**src/rtl/sudoku_group_seq.sv**
```systemverilog
// sudoku_group_seq: sequences one elimination pass over a 9-cell Sudoku group.
// GATHER reads each cell's solved value onto the shared bus and accumulates
// a digit mask. APPLY broadcasts ~mask as the remaining candidates. COMMIT
// samples singleton cells. FINISH pulses done.
// Optional feature macro: SUDOKU_SEQ_CONFLICT_EN. When it is defined,
// duplicate solved digits raise conflict, and the pass skips APPLY/COMMIT.
//
//   state  | meaning
//   IDLE   | waiting for start
//   GATHER | reading cell idx (0..8) onto the bus, accumulating mask
//   APPLY  | driving ~mask to all cells with latch_valid
//   COMMIT | latch_singleton strobe, sampling promoted cells into changed
//   FINISH | one-cycle done pulse
module sudoku_group_seq (
  input  logic       clk,
  input  logic       reset,
  input  logic       start,
  output logic       busy,
  output logic       done,
  output logic       changed,
  output logic       conflict,
  output logic [1:0] cell_addr,
  output logic [8:0] cell_oe,
  output logic       cell_we,
  output logic       latch_valid,
  output logic       latch_singleton,
  input  logic [8:0] bus_in,
  output logic [8:0] bus_out,
  output logic       bus_drive,
  input  logic [8:0] singleton_in,
  input  logic [8:0] solved_in
);

  localparam logic [2:0] S_IDLE   = 3'd0;
  localparam logic [2:0] S_GATHER = 3'd1;
  localparam logic [2:0] S_APPLY  = 3'd2;
  localparam logic [2:0] S_COMMIT = 3'd3;
  localparam logic [2:0] S_FINISH = 3'd4;

  localparam logic [3:0] LAST_IDX = 4'd8;

  logic [2:0] state_q, state_d;
  logic [3:0] idx_q, idx_d;
  logic [8:0] mask_q, mask_d;
  logic       changed_q, changed_d;
`ifdef SUDOKU_SEQ_CONFLICT_EN
  logic       conflict_q, conflict_d;
`endif

  // Next-state and datapath update for the pass sequencer.
  always_comb begin
    state_d   = state_q;
    idx_d     = idx_q;
    mask_d    = mask_q;
    changed_d = changed_q;
`ifdef SUDOKU_SEQ_CONFLICT_EN
    conflict_d = conflict_q;
`endif
    case (state_q)
      S_IDLE: begin
        if (start) begin
          mask_d    = 9'd0;
          changed_d = 1'b0;
          idx_d     = 4'd0;
`ifdef SUDOKU_SEQ_CONFLICT_EN
          conflict_d = 1'b0;
`endif
          state_d   = S_GATHER;
        end
      end
      S_GATHER: begin
        mask_d = mask_q | bus_in;
`ifdef SUDOKU_SEQ_CONFLICT_EN
        // A digit already in the mask showing up again is a duplicate.
        conflict_d = conflict_q | (|(mask_q & bus_in));
`endif
        if (idx_q == LAST_IDX) begin
          idx_d = 4'd0;
`ifdef SUDOKU_SEQ_CONFLICT_EN
          // Do not push candidates derived from an inconsistent group.
          state_d = conflict_d ? S_FINISH : S_APPLY;
`else
          state_d = S_APPLY;
`endif
        end else begin
          idx_d = idx_q + 4'd1;
        end
      end
      S_APPLY: begin
        state_d = S_COMMIT;
      end
      S_COMMIT: begin
        changed_d = |(singleton_in & ~solved_in);
        state_d   = S_FINISH;
      end
      S_FINISH: begin
        state_d = S_IDLE;
      end
      default: begin
        state_d = S_IDLE;
      end
    endcase
  end

  // State registers with synchronous reset.
  always_ff @(posedge clk) begin
    if (reset) begin
      state_q   <= S_IDLE;
      idx_q     <= 4'd0;
      mask_q    <= 9'd0;
      changed_q <= 1'b0;
`ifdef SUDOKU_SEQ_CONFLICT_EN
      conflict_q <= 1'b0;
`endif
    end else begin
      state_q   <= state_d;
      idx_q     <= idx_d;
      mask_q    <= mask_d;
      changed_q <= changed_d;
`ifdef SUDOKU_SEQ_CONFLICT_EN
      conflict_q <= conflict_d;
`endif
    end
  end

  // Strobes decoded from state; gated by reset so an abort silences them at once.
  always_comb begin
    busy            = 1'b0;
    done            = 1'b0;
    cell_oe         = 9'd0;
    bus_drive       = 1'b0;
    bus_out         = 9'd0;
    latch_valid     = 1'b0;
    latch_singleton = 1'b0;
    if (!reset) begin
      busy = (state_q != S_IDLE);
      case (state_q)
        S_GATHER: cell_oe = 9'd1 << idx_q;
        S_APPLY: begin
          bus_drive   = 1'b1;
          bus_out     = ~mask_q;
          latch_valid = 1'b1;
        end
        S_COMMIT: latch_singleton = 1'b1;
        S_FINISH: done = 1'b1;
        default: ;
      endcase
    end
  end

  assign cell_addr = 2'b00;
  assign cell_we   = 1'b0;
  assign changed   = changed_q;
`ifdef SUDOKU_SEQ_CONFLICT_EN
  assign conflict  = conflict_q;
`else
  assign conflict  = 1'b0;
`endif

endmodule

```
**config.mk**
```make
export PLATFORM = ihp-sg13g2
export DESIGN_NAME = sudoku_group_seq
export DESIGN_NICKNAME = d
export VERILOG_FILES = /design/src/rtl/sudoku_group_seq.sv
export SDC_FILE = /design/constraint.sdc
export NUM_CORES = 1
export LEC_CHECK = 0
export ABC_AREA = 1
export BUFFER_PORTS_ARGS = -buffer_cell sg13g2_buf_1
export CAP_MARGIN = 10
export CORE_UTILIZATION = 40
export DETAILED_ROUTE_END_ITERATION = 6
export GPL_ROUTABILITY_DRIVEN = 1
export PLACE_DENSITY = 0.74
export SETUP_SLACK_MARGIN = 0.02
export SLEW_MARGIN = 40
export SYNTH_ARGS = -nofsm -noshare
export SYNTH_HDL_FRONTEND = slang
export SYNTH_SLANG_ARGS = --single-unit
```
**constraint.sdc**
```tcl
create_clock -name clk -period 0.9 [get_ports clk]
set_clock_uncertainty 0.1 [all_clocks]
set_input_delay 0.18 -clock clk [delete_from_list [all_inputs] [get_ports clk]]
set_output_delay 0.18 -clock clk [all_outputs]
set_load 0.05 [all_outputs]
```
**ihp-sg13g2_excerpts/config.mk**
```make
# Some lines of ihp-sg13g2/config.mk
# The design's config.mk overrides what is set with ?=.
export DONT_USE_CELLS += \
sg13g2_lgcp_1 \
sg13g2_sighold \
sg13g2_slgcp_1 \
sg13g2_dfrbp_2
export MIN_ROUTING_LAYER    ?= Metal2
export MAX_ROUTING_LAYER    ?= Metal5
```
**ihp-sg13g2_excerpts/tech.lef**
```lef
# Some lines of ihp-sg13g2/lef/sg13g2_tech.lef
LAYER Metal1
  TYPE ROUTING ;
  DIRECTION HORIZONTAL ;
  PITCH 0.42 ;
  WIDTH 0.16 ;
END Metal1
LAYER Metal2
  TYPE ROUTING ;
  DIRECTION VERTICAL ;
  PITCH 0.48 ;
  WIDTH 0.20 ;
END Metal2
LAYER Metal3
  TYPE ROUTING ;
  DIRECTION HORIZONTAL ;
  PITCH 0.42 ;
  WIDTH 0.20 ;
END Metal3
LAYER Metal4
  TYPE ROUTING ;
  DIRECTION VERTICAL ;
  PITCH 0.48 ;
  WIDTH 0.20 ;
END Metal4
LAYER Metal5
  TYPE ROUTING ;
  DIRECTION HORIZONTAL ;
  PITCH 0.42 ;
  WIDTH 0.20 ;
END Metal5
# Some lines of ihp-sg13g2/lef/sg13g2_stdcell.lef
SITE CoreSite
  CLASS CORE ;
  SIZE 0.48 BY 3.78 ;
END CoreSite
```
**ihp-sg13g2_excerpts/setRC.tcl**
```tcl
# Some lines of ihp-sg13g2/setRC.tcl
# kohm/um and pF/um, for estimates until the routed wires are extracted.
set_layer_rc -layer Metal2 -resistance 2.53519E-03 -capacitance 1.69121E-04
set_layer_rc -layer Metal3 -resistance 1.54329E-03 -capacitance 1.82832E-04
set_layer_rc -layer Metal4 -resistance 6.31424E-04 -capacitance 1.66454E-04
set_layer_rc -layer Metal5 -resistance 6.84051E-04 -capacitance 8.57431E-05
set_wire_rc -signal -resistance 2.07259E-03 -capacitance 1.73072E-04
set_wire_rc -clock -resistance 2.48603E-03 -capacitance 1.44812E-04
```
**ihp-sg13g2_excerpts/cells.lib**
```liberty
/* Excerpt of the cell library that the flow read, with its values unchanged. Cells: for some kinds
   of gate, the type with the most total area after synthesis (run 1). Some cells of the worst setup
   path after synthesis (run 1) are included. Some of that path's arcs have their delay table, in
   full. The other tables are samples, cut to their first index points. Other cells, attributes and
   tables are omitted. */
/* ihp-sg13g2/lib/sg13g2_stdcell_typ_1p20V_25C.lib */
library (sg13g2_stdcell_typ_1p20V_25C) {
  delay_model : table_lookup;
  capacitive_load_unit (1,pf);
  leakage_power_unit : "1pW";
  time_unit : "1ns";
  voltage_unit : "1V";
  nom_temperature : 25;
  nom_voltage : 1.2;
  operating_conditions (sg13g2_stdcell_typ_1p20V_25C) {
    process : 1;
    temperature : 25;
    voltage : 1.2;
  }
  power_lut_template (POWER_7x7ds1) {
    variable_1 : input_transition_time;
    variable_2 : total_output_net_capacitance;
  }
  lu_table_template (TIMING_DELAY_7x7ds1) {
    variable_1 : input_net_transition;
    variable_2 : total_output_net_capacitance;
  }
  power_lut_template (passive_POWER_7x1ds1) {
    variable_1 : input_transition_time;
  }
  cell (sg13g2_a21oi_1) {
    area : 9.072;
    cell_leakage_power : 114.477;
    pin (Y) {
      direction : "output";
      function : "!((A1*A2)+B1)";
    }
    pin (A1) {
      direction : "input";
      capacitance : 0.00301392;
      rise_capacitance : 0.00298592;
      fall_capacitance : 0.00304192;
    }
    pin (A2) {
      direction : "input";
      capacitance : 0.00304949;
      rise_capacitance : 0.00309582;
      fall_capacitance : 0.00300316;
    }
    pin (B1) {
      direction : "input";
      capacitance : 0.00287829;
      rise_capacitance : 0.0029488;
      fall_capacitance : 0.00280779;
    }
  }
  cell (sg13g2_dfrbpq_1) {
    area : 48.9888;
    cell_leakage_power : 510.516;
    pin (Q) {
      direction : "output";
      function : "IQ";
      timing () {
        related_pin : "CLK";
        timing_sense : non_unate;
        timing_type : rising_edge;
        cell_fall (TIMING_DELAY_7x7ds1) {
          index_1 ("0.0186, 0.0966, 0.174, 0.3294, 0.6408, 1.263, 2.5074");
          index_2 ("0.001, 0.0234, 0.039, 0.0648, 0.108, 0.18, 0.3");
          values ( \
            "0.154285, 0.209118, 0.243731, 0.300859, 0.396453, 0.555453, 0.820278", \
            "0.191894, 0.246853, 0.281603, 0.338701, 0.434144, 0.593605, 0.857955", \
            "0.217177, 0.272107, 0.306819, 0.363899, 0.459339, 0.618299, 0.883161", \
            "0.253708, 0.308658, 0.343414, 0.400468, 0.495945, 0.654813, 0.919667", \
            "0.304544, 0.359502, 0.394272, 0.451322, 0.546755, 0.705678, 0.97054", \
            "0.373717, 0.428682, 0.463415, 0.520528, 0.615938, 0.774976, 1.03977", \
            "0.460282, 0.51517, 0.549932, 0.607023, 0.702482, 0.861511, 1.12629" \
          );
        }
      }
    }
    pin (CLK) {
      direction : "input";
      capacitance : 0.00276968;
      rise_capacitance : 0.00296935;
      fall_capacitance : 0.00253673;
      internal_power () {
        rise_power (passive_POWER_7x1ds1) {
          index_1 ("0.0186, 0.0966");
          values ( \
            "0.0110468, 0.0106605" \
          );
        }
      }
    }
    pin (D) {
      direction : "input";
      capacitance : 0.00141962;
      rise_capacitance : 0.00140953;
      fall_capacitance : 0.00142972;
    }
    pin (RESET_B) {
      direction : "input";
      capacitance : 0.00508666;
      rise_capacitance : 0.00509659;
      fall_capacitance : 0.00507838;
    }
    ff (IQ,IQN) {
      clear : "RESET_B'";
      clocked_on : "CLK";
      next_state : "D";
    }
  }
  cell (sg13g2_nor2_1) {
    area : 7.2576;
    cell_leakage_power : 82.9235;
    pin (Y) {
      direction : "output";
      function : "!(A+B)";
      internal_power () {
        related_pin : "B";
        rise_power (POWER_7x7ds1) {
          index_1 ("0.0186, 0.0966, 0.174");
          index_2 ("0.001, 0.0234");
          values ( \
            "0.00214703, 0.00254861", \
            "0.00206685, 0.00230515", \
            "0.00221496, 0.00228389" \
          );
        }
      }
    }
    pin (A) {
      direction : "input";
      capacitance : 0.00304068;
      rise_capacitance : 0.00301218;
      fall_capacitance : 0.00306918;
    }
    pin (B) {
      direction : "input";
      capacitance : 0.00291906;
      rise_capacitance : 0.00299277;
      fall_capacitance : 0.00284534;
    }
  }
  cell (sg13g2_nor3_1) {
    area : 9.072;
    pin (Y) {
      direction : "output";
      function : "!(A+B+C)";
      timing () {
        related_pin : "C";
        timing_sense : negative_unate;
        timing_type : combinational;
        cell_rise (TIMING_DELAY_7x7ds1) {
          index_1 ("0.0186, 0.0966, 0.174, 0.3294, 0.6408, 1.263, 2.5074");
          index_2 ("0.001, 0.0234, 0.039, 0.0648, 0.108, 0.18, 0.3");
          values ( \
            "0.05497, 0.255903, 0.392517, 0.618077, 0.995398, 1.62475, 2.67217", \
            "0.079928, 0.28532, 0.42247, 0.648649, 1.02742, 1.6559, 2.70405", \
            "0.0963977, 0.315647, 0.452484, 0.678887, 1.0568, 1.68655, 2.73439", \
            "0.11943, 0.375461, 0.516709, 0.74326, 1.12112, 1.75048, 2.79877", \
            "0.152682, 0.473243, 0.633798, 0.873176, 1.25466, 1.88333, 2.93113", \
            "0.200094, 0.611651, 0.809913, 1.09075, 1.50509, 2.14683, 3.19143", \
            "0.268871, 0.802406, 1.05985, 1.41127, 1.91209, 2.6306, 3.7215" \
          );
        }
      }
    }
    pin (A) {
      direction : "input";
      capacitance : 0.00301098;
      rise_capacitance : 0.00297013;
      fall_capacitance : 0.00305182;
    }
    pin (B) {
      direction : "input";
      capacitance : 0.00302226;
      rise_capacitance : 0.00301265;
      fall_capacitance : 0.00303188;
    }
    pin (C) {
      direction : "input";
      capacitance : 0.00289876;
      rise_capacitance : 0.00297618;
      fall_capacitance : 0.00282134;
    }
  }
}
```
== Cells and area after synthesis (run 1), for the excerpt's cell types ==
Instances and area
  dfrbpq_1: number 17, total area 832.8 um^2
  nor2_1: number 42, total area 304.8 um^2
  a21oi_1: number 14, total area 127.0 um^2
  nor3_1: number 8, total area 72.6 um^2
  types not in the excerpt (15): number 58, total area 453.6 um^2
  all cells: number 139, total area 1790.8 um^2

== Slew, load and delay along the worst setup path after synthesis (run 1) ==
OpenSTA, ideal clock, no wires.
Start of the path
  path kind: register to output
  launch clock arrival: 0.0000 ns
Arcs
  dfrbpq_1: arc CLK to Q, edges rise to fall, slew at the input 0.0000 ns, fanout 7, load capacitance 0.0237 pF, cell delay 0.2008 ns
  nor3_2: arc B to Y, edges fall to rise, slew at the input 0.0796 ns, fanout 6, load capacitance 0.0174 pF, cell delay 0.1586 ns
  nand4_1: arc A to Y, edges rise to fall, slew at the input 0.1473 ns, fanout 4, load capacitance 0.0113 pF, cell delay 0.1857 ns
  nor3_1: arc C to Y, edges fall to rise, slew at the input 0.1723 ns, fanout 1, load capacitance 0.0500 pF, cell delay 0.5483 ns
At the end point
  arrival time: 1.0934 ns
  required time: 0.6200 ns
  setup slack: -0.4734 ns

==> qor.yml, run 1 <==
hold_path:
  whs_path_depth: 3
  hp-start: "bus_in[0]"
  worst_hold_path.endpoint: "mask_q[0]"
  holdCritPathClass: "primary input to flop"
clocking:
  clk_latency_ns: 0.21
  tritoncts: "built"
  cts.htree.levels: 2
  cts_max_path_buffers: 2
  clock_sinks: 17
  hold_buffers: 0
  clk_pin_slew_ns: 0.07
  cts_inserted_buffers: 5
  clock-root-buffer: "buf_2"
yosys:
  ys_ff_latch: 17
  syn_area_sq_um: 1790
  synth_top_cell_area_share_pct: 46.5
  seq_area_frac_synth_pct: 46.5
  synthTopCellsByArea: "dfrbpq_1 47%, nor2_1 17%, a21oi_1 7.1%"
  syn_avg_cell_area_sq_um: 12.9
  yosysWarnings: 1
  synth_cells: 139
  yosys.cell_types.count: 19
  yosysTopAreaCell: "dfrbpq_1"
pwr:
  p_leak_nw: 85.7
  power_density_nw_per_um2: 545
  ir_drop_mv: 4.97
timing:
  finalSetupViolCount: 40
  tightest_slew_ns: 0.211
  max_slew_margin_pct: 91.6
  slew_viol_final: 0
  tns_ns: -15.60
  layout_setup_ws_ns: -0.514
  post-route-period-util_pct: 157
  rsz0062_at_grt: "true"
  period_minus_slack_ns: 1.41
  hold_ws_ns: 0.0703
  fmax_ghz: 0.707
  drv_fanout: 0
  finalHoldViolCount: 0
drt:
  top_layer: "Metal4"
  drt-metal2-wl_mm: 3.88
  dr_wl_metal4_microns: 476
  avgViaCountPerCell: 5.21
  vias: 1381
  detail_route.wirelength_mm: 6.83
  drc: 0
  route.metal3.wl_mm: 2.48
  drt-initial-drc-count: 101
  antenna_left: 0
  firstDrtPassIters: 4
  post_drt_wl_per_cell_microns: 25.8
grt:
  grt_overflow: 0
  grt_pass1_wl_mm: 8.82
  grtUsageTotal_pct: 7.93
  grt_max_degree: 9
  first_global_vias: 1279
  antenna_found_initial: 0
critical_path:
  r2r_setup_slack_ns: -0.50
  path_max_fanout: 4
  rr_worst_depth: 12
  regToRegStartpoint: "state_q[1]"
  path_class: "flop to output pin"
  worst_ep_required_time_ns: 0.62
  reg2reg_to: "idx_q[3]"
  crit_path_start_kind: "flop"
  crit_path_end_kind: "output pin"
  crit_arrival_ns: 1.13
layout:
  drive_above_1_share_pct: 41.5
  syn_to_final_growth_pct: 102
  antenna_cells: 0
  fin_area_sq_um: 3620
  fin_nets: 294
die:
  dieArea_sq_um: 10400
  taps: 0
  rows: 17
  core_sq_um: 4260
  die_h_microns: 102
  ios: 58
  die_x_microns: 102
  start_util_pct: 42.1
status:
  violations: "setup timing"
  status: "finished with violations"
place:
  globalplace.congestion: 0.527
  numPortBuffers: 53
  placedInstanceArea_sq_um: 3020
  dpl.hpwl_mm: 4.19
flow_run:
  cap_violations: 0
[layer usage]
layer / vias to the layer above / global-route usage, %
Metal5: - / 0
Metal4: 0 / 0.373
Metal3: 68 / 9.80
Metal2: 629 / 23.6
Metal1: 684 / -
[repair_timing]
| action | 4_1_cts | 5_1_grt |
|---|---|---|
| setup endpoints to repair | 40 | 40 |
| setup buffers | 17 | 11 |
| endpoints found under the hold margin | 0 | 0 |
| pin swaps | 22 | 10 |
| gates resized for setup | 41 | 23 |
[how the worst max path moves through the flow]
stage	start	to	slack, ns	cells after the start
after CTS	state_q[0]	cell_oe[5]	-0.42	6
after detailed placement	state_q[0]	cell_oe[2]	-0.20	6
after global placement	reset	cell_oe[5]	-0.15	6
after global routing	state_q[0]	bus_out[6]	-0.59	7
after floorplan	state_q[1]	cell_oe[1]	-0.36	3
final	state_q[0]	cell_oe[2]	-0.51	6
[critical path: stages, from the launching register on]
cell      delay (ns)
dfrbpq_2        0.22
inv_2           0.04
nor3_2          0.13
nand4_1         0.16
buf_4           0.13
nor3_2          0.11
buf_8           0.12
[placed cells by master, fill, tap and decap left out, types with 2 or more instances in the layout]
cell      netlist  final
buf_16          0      3
inv_2           2      3
a21oi_2         0      2
nor2b_1         4      4
buf_4           0      5
nor2_1         42     13
dfrbpq_2        0      3
a21oi_1        14     12
dfrbpq_1       17     14
nor3_2          1      8
nand4_1         2      2
buf_8           0     33
buf_1           6     53
tiehi           1     17
nand3_1         5      5
tielo           1      4
nand2_2         1      4
o21ai_1         5      5
nor2_2          0     29
inv_1          12     12
buf_2           2     18
nand2_1        14     11
[area by class of cell]
type                            instances  area (sq um)
Inverter                               14          99.8
Sequential cell                        17           838
Multi-Input combinational cell         98           980
Clock inverter                          3          16.3
Tie cell                               21           152
Clock buffer                            5          45.4
Fill cell                             136           635
Timing Repair Buffer                  107          1490
[cells by family after synthesis]
family	count (synthesis)	synth area share, %
flip-flops	17	46.5
AND/OR/NAND/NOR	78	34.5
buffers and inverters	22	7.90
AO/OA/AOI/OAI	20	10.2
other	2	0.811
[synthesized netlist by cell type]
library cell and instances:
nor2b_1 4, nand2_2 1, a22oi_1 1, tiehi 1, buf_1 6, nor3_1 8, nor2_1 42, buf_2 2
nand3_1 5, inv_1 12, inv_2 2, tielo 1, o21ai_1 5, nand2_1 14, nand4_1 2, nand2b_1 1
dfrbpq_1 17, nor3_2 1, a21oi_1 14
[flip-flops by register name (all words and copies together) (netlist names)]
| signal | count |
|---|---|
| changed | 1 |
| idx_q | 4 |
| mask_q | 9 |
| state_q | 3 |
[report_power, final]
part	switching (mW)	internal, mW	total (mW)
clock network	0.204	0.121	0.325
logic	0.290	0.266	0.557
registers	0.0223	1.07	1.09
[per-stage QoR]
stage          std cells  total power, mW  util, %  worst slack (ns)
5_1_grt              265             2.05     85.1            -0.592
2_1_floorplan        158             1.30        -            -0.359
6_report             265             1.97     85.1            -0.514
4_1_cts              258             1.86     80.3            -0.423
3_5_place_dp         235             1.48     71.0            -0.202
3_3_place_gp         235             1.46     71.0            -0.149
Power figures use the tool's default switching activity.
==> run 2, diff against run 1 <==
- clock period: 0.9 -> 1.3 ns (I/O delays scaled with it)
==> qor.yml, run 2 (synthesized netlist as in run 1, its figures left out) <==
status:
  status: "finished with violations"
  violations: "setup timing"
clocking:
  clock-root-buffer: "buf_2"
  tritoncts: "built"
  hold_buffers: 0
  clock_sinks: 17
  cts_max_path_buffers: 2
  clk_pin_slew_ns: 0.06
  clk_latency_ns: 0.20
  cts_inserted_buffers: 5
  cts.htree.levels: 2
place:
  placedInstanceArea_sq_um: 2730
  dpl.cell_count: 213
  globalplace.congestion: 0.586
  numPortBuffers: 53
  dpl.hpwl_mm: 3.78
pwr:
  p_sw_share_pct: 24.0
  ir_drop_mv: 3.52
  p_leak_nw: 101
  power_frac_comb_pct: 22.3
  power_density_nw_per_um2: 400
  seqPwrFrac_pct: 61.0
  finalPower_mw: 1.24
  intPower_uw: 944
  p_clk_share_pct: 16.7
  power_switching_uw: 298
drt:
  detail_route.wirelength_mm: 5.01
  post_drt_wl_per_cell_microns: 20.5
  avgViaCountPerCell: 4.86
  antenna_left: 0
  vias: 1187
  drc: 0
  drt-initial-drc-count: 156
  firstDrtPassIters: 4
timing:
  finalHoldViolCount: 0
  max_slew_margin_pct: 88.0
  layout_setup_ws_ns: -0.201
  post-route-period-util_pct: 115
  finalSetupViolCount: 17
  drv_fanout: 0
  period_minus_slack_ns: 1.50
  tightest_slew_ns: 0.302
  rsz0062_at_grt: "true"
  fmax_ghz: 0.666
  hold_ws_ns: 0.154
  slew_viol_final: 0
die:
  rows: 17
  dieArea_sq_um: 10400
  start_util_pct: 42.1
  core_sq_um: 4260
  ios: 58
  die_h_microns: 102
  die_x_microns: 102
  taps: 0
grt:
  use_metal3_pct: 8.94
  antenna_found_initial: 0
  metal4_usage_pct: 0.327
  grt_pass1_wl_mm: 7.62
  grt_max_degree: 9
  use_metal2_pct: 19.0
  busiest_layer: "Metal2"
  first_global_vias: 1127
  grtUsageTotal_pct: 6.70
  grt_overflow: 0
critical_path:
  path_max_fanout: 4
  worst_ep_required_time_ns: 0.94
  crit_path_start_kind: "flop"
  max_stage_delay_ns: 0.22
  slowest_stage: "dfrbpq_2"
  crit_family: "buffers and inverters"
  crit_arrival_ns: 1.14
  path_cells: "inv_4 > nor3_2 > buf_2 > nand4_1 > buf_2 > nor3_2 > buf_8"
  path_class: "flop to output pin"
  path_buf_inv: 4
  crit_path_end_kind: "output pin"
hold_path:
  holdCritPathClass: "primary input to flop"
layout:
  fin_area_sq_um: 3100
  regMostFlops: "mask_q"
  final_util_pct: 72.9
  nFillCells: 204
  largestRegisters: "mask_q (9), idx_q (4), state_q (3)"
  antenna_cells: 0
  syn_to_final_growth_pct: 73.4
  drive_above_1_share_pct: 31.6
  final_cell_mix: "47 x buf_1, 26 x nor2_1, 23 x buf_8"
  fin_nets: 273
  layout_commonest_cell: "buf_1"
  instances_no_fill: 244
  largest_reg_flops: 9
flow_run:
  cap_violations: 0
[run 2: changes by cell type in the layout (fill, tap and decap cells not counted), moves of 2 or more]
cell	change
nor2_1	+13
nor2_2	-13
buf_8	-10
buf_1	-6
buf_16	-3
a21oi_1	+2
a21oi_2	-2
[run 2: metal layers]
| metal | vias up | wire [microns] |
|---|---|---|
| Metal4 | 0 | 228 |
| Metal5 | - | 0 |
| Metal1 | 637 | - |
| Metal2 | 516 | 2730 |
| Metal3 | 34 | 2050 |
[run 2: power by group through the flow]
stage               Combinational (mW)  Sequential, mW  Clock, mW
global route                     0.302           0.758      0.243
CTS                              0.242           0.757      0.214
detailed placement               0.216           0.767          0
global placement                 0.211           0.766          0
floorplan                        0.133           0.766          0
finish                           0.277           0.758      0.207
[run 2: tightest hold or removal path: cells and delay by family]
kind / cells / cell delay, ns
compound gates: 1 / 0.07
buf+inv: 1 / 0.05
simple gates: 1 / 0.03
[run 2: cell type report]
type	count	area, sq um	share of cell area (%)
clock buffers	5	45.4	1.46
clock inverters	3	16.3	0.526
inverters	14	90.7	2.92
multi-input cells	98	911	29.3
flip-flops and latches	17	838	27.0
tie cells	21	152	4.91
repair buffers	86	1050	33.8
[run 2: worst paths after layout]
path	startpoint	endpoint	slack (ns)	cells past startpoint
min	bus_in[0]	mask_q[0]	0.15	3
max	state_q[0]	cell_oe[2]	-0.20	7
max reg2reg	state_q[0]	idx_q[1]	-0.11	14
min reg2reg	mask_q[0]	mask_q[0]	0.20	2
[run 2: through the flow]
stage               TNS [ns]  setup WS, ns
floorplan             -0.495       -0.0716
global placement           0        0.0570
detailed placement         0        0.0407
CTS                    -1.30        -0.119
global route           -3.85        -0.319
finish                 -1.80        -0.201
[run 2: timing repair]
action	4_1_cts	5_1_grt
setup buffers	16	10
setup endpoints to repair	22	30
pin swaps	6	6
endpoints found under the hold margin	0	0
resized for setup	18	21
==> run 3, diff against run 2 <==
- CTS_BUF_LIST: not set -> sg13g2_buf_4
- SETUP_SLACK_MARGIN: 0.02 -> not set
==> qor.yml, run 3 (synthesized netlist as in run 1, its figures left out) <==
layout:
  antenna_cells: 0
  largestRegisters: "mask_q (9), idx_q (4), state_q (3)"
  final_util_pct: 70.8
  syn_to_final_growth_pct: 68.3
  layout_commonest_cell: "buf_1"
  fin_nets: 267
  drive_above_1_share_pct: 27.3
  nFillCells: 204
  largest_reg_flops: 9
  register_area_sq_um: 838
  final_cell_mix: "46 x buf_1, 29 x nor2_1, 21 x buf_8"
  instances_no_fill: 238
  regMostFlops: "mask_q"
  multi_input_area_sq_um: 882
drt:
  dr_wl_metal4_microns: 282
  vias: 1192
  drc: 0
  drt-metal2-wl_mm: 2.86
  avgViaCountPerCell: 5.01
  post_drt_wl_per_cell_microns: 21.8
  drt-initial-drc-count: 72
  antenna_left: 0
  top_layer: "Metal4"
  route.metal3.wl_mm: 2.04
  firstDrtPassIters: 4
  detail_route.wirelength_mm: 5.18
timing:
  post-route-period-util_pct: 117
  fmax_ghz: 0.659
  max_slew_margin_pct: 87.7
  hold_ws_ns: 0.168
  finalHoldViolCount: 0
  period_minus_slack_ns: 1.52
  drv_fanout: 0
  tightest_slew_ns: 0.308
  finalSetupViolCount: 20
  rsz0062_at_grt: "true"
  slew_viol_final: 0
  layout_setup_ws_ns: -0.217
critical_path:
  crit_path_end_kind: "output pin"
  path_cells: "inv_4 > nor3_2 > buf_2 > nand4_1 > buf_2 > nor3_2 > buf_8"
  reg2reg_to: "idx_q[1]"
  worst_ep_required_time_ns: 0.94
  regToRegStartpoint: "state_q[0]"
  r2r_setup_slack_ns: -0.06
  path_class: "flop to output pin"
  max_stage_delay_ns: 0.20
  rr_worst_depth: 13
  crit_path_start_kind: "flop"
  path_max_fanout: 4
  crit_arrival_ns: 1.16
  slowest_stage: "dfrbpq_2"
die:
  rows: 17
  taps: 0
  dieArea_sq_um: 10400
  ios: 58
  die_h_microns: 102
  start_util_pct: 42.1
  die_x_microns: 102
  core_sq_um: 4260
flow_run:
  cap_violations: 0
grt:
  grt_max_degree: 9
  first_global_vias: 1235
  grt_overflow: 0
  grtUsageTotal_pct: 7.29
  grt_pass1_wl_mm: 8.26
  antenna_found_initial: 0
pwr:
  p_leak_nw: 104
  finalPower_mw: 1.30
  power_density_nw_per_um2: 431
  ir_drop_mv: 2.29
status:
  status: "finished with violations"
  violations: "setup timing"
clocking:
  clk_latency_ns: 0.19
  cts_max_path_buffers: 2
  cts.htree.levels: 2
  tritoncts: "built"
  clock-root-buffer: "buf_4"
  clk_pin_slew_ns: 0.04
  cts_inserted_buffers: 5
  clock_sinks: 17
hold_path:
  hp-start: "bus_in[8]"
  holdCritPathClass: "primary input to flop"
  whs_path_depth: 3
  worst_hold_path.endpoint: "mask_q[8]"
place:
  dpl.hpwl_mm: 3.84
  dpl.cell_count: 210
  globalplace.congestion: 0.586
  numPortBuffers: 53
run 3: cell count changes in the layout (fill, tap and decap cells not counted), sizes merged:
cell and delta:
buf -6
run 3: layout make-up:
| cell class | count | share of cell area, % |
|---|---|---|
| clock inverters | 3 | 0.542 |
| clock buffers | 5 | 2.41 |
| multi-input cells | 98 | 29.3 |
| flip-flops and latches | 17 | 27.8 |
| repair buffers | 80 | 32.0 |
| inverters | 14 | 2.95 |
| tie cells | 21 | 5.06 |
run 3: worst max-delay path by stage:
stage                     from          to  slack [ns]  depth (start not counted)
floorplan           state_q[0]  cell_oe[0]       -0.06                          4
global placement    state_q[0]  cell_oe[2]        0.02                          5
detailed placement  state_q[1]  cell_oe[5]       -0.05                          4
CTS                 state_q[0]  cell_oe[6]        -0.1                          6
global route        state_q[0]  cell_oe[6]       -0.28                          7
finish              state_q[0]  cell_oe[6]       -0.22                          7
run 3: timing repair:
| item | in CTS | in global routing |
|---|---|---|
| cloned | 0 | 0 |
| pin swaps | 4 | 6 |
| setup buffers | 19 | 4 |
| hold buffers | 0 | 0 |
| gates resized for setup | 15 | 11 |
| endpoints found under the setup margin | 21 | 23 |
| hold endpoints to repair | 0 | 0 |
run 3: critical path: cells and delay by family (launching register included):
family	cells	cell delay, ns
buffers and inverters	4	0.41
AND/OR/NAND/NOR	3	0.37
flip-flops	1	0.20
run 3: where the power goes:
group	switching [mW]	total [mW]	internal (mW)
sequential	0.0174	0.762	0.745
clock	0.128	0.276	0.148
combinational	0.155	0.260	0.105
total	0.300	1.30	0.997
run 3: metal layers:
| layer | GRT usage (%) | vias up |
|---|---|---|
| Metal1 | - | 628 |
| Metal2 | 20.5 | 517 |
| Metal3 | 9.63 | 47 |
| Metal4 | 0.607 | 0 |
| Metal5 | 0 | - |
run 3: per-stage QoR:
stage	worst slack (ns)	instance area [sq um]	TNS, ns
2_1_floorplan	-0.0633	2000	-0.455
3_3_place_gp	0.0225	2680	0
3_5_place_dp	-0.0514	2680	-0.164
4_1_cts	-0.0996	2980	-0.661
5_1_grt	-0.277	3010	-3.74
6_report	-0.217	3010	-2.30
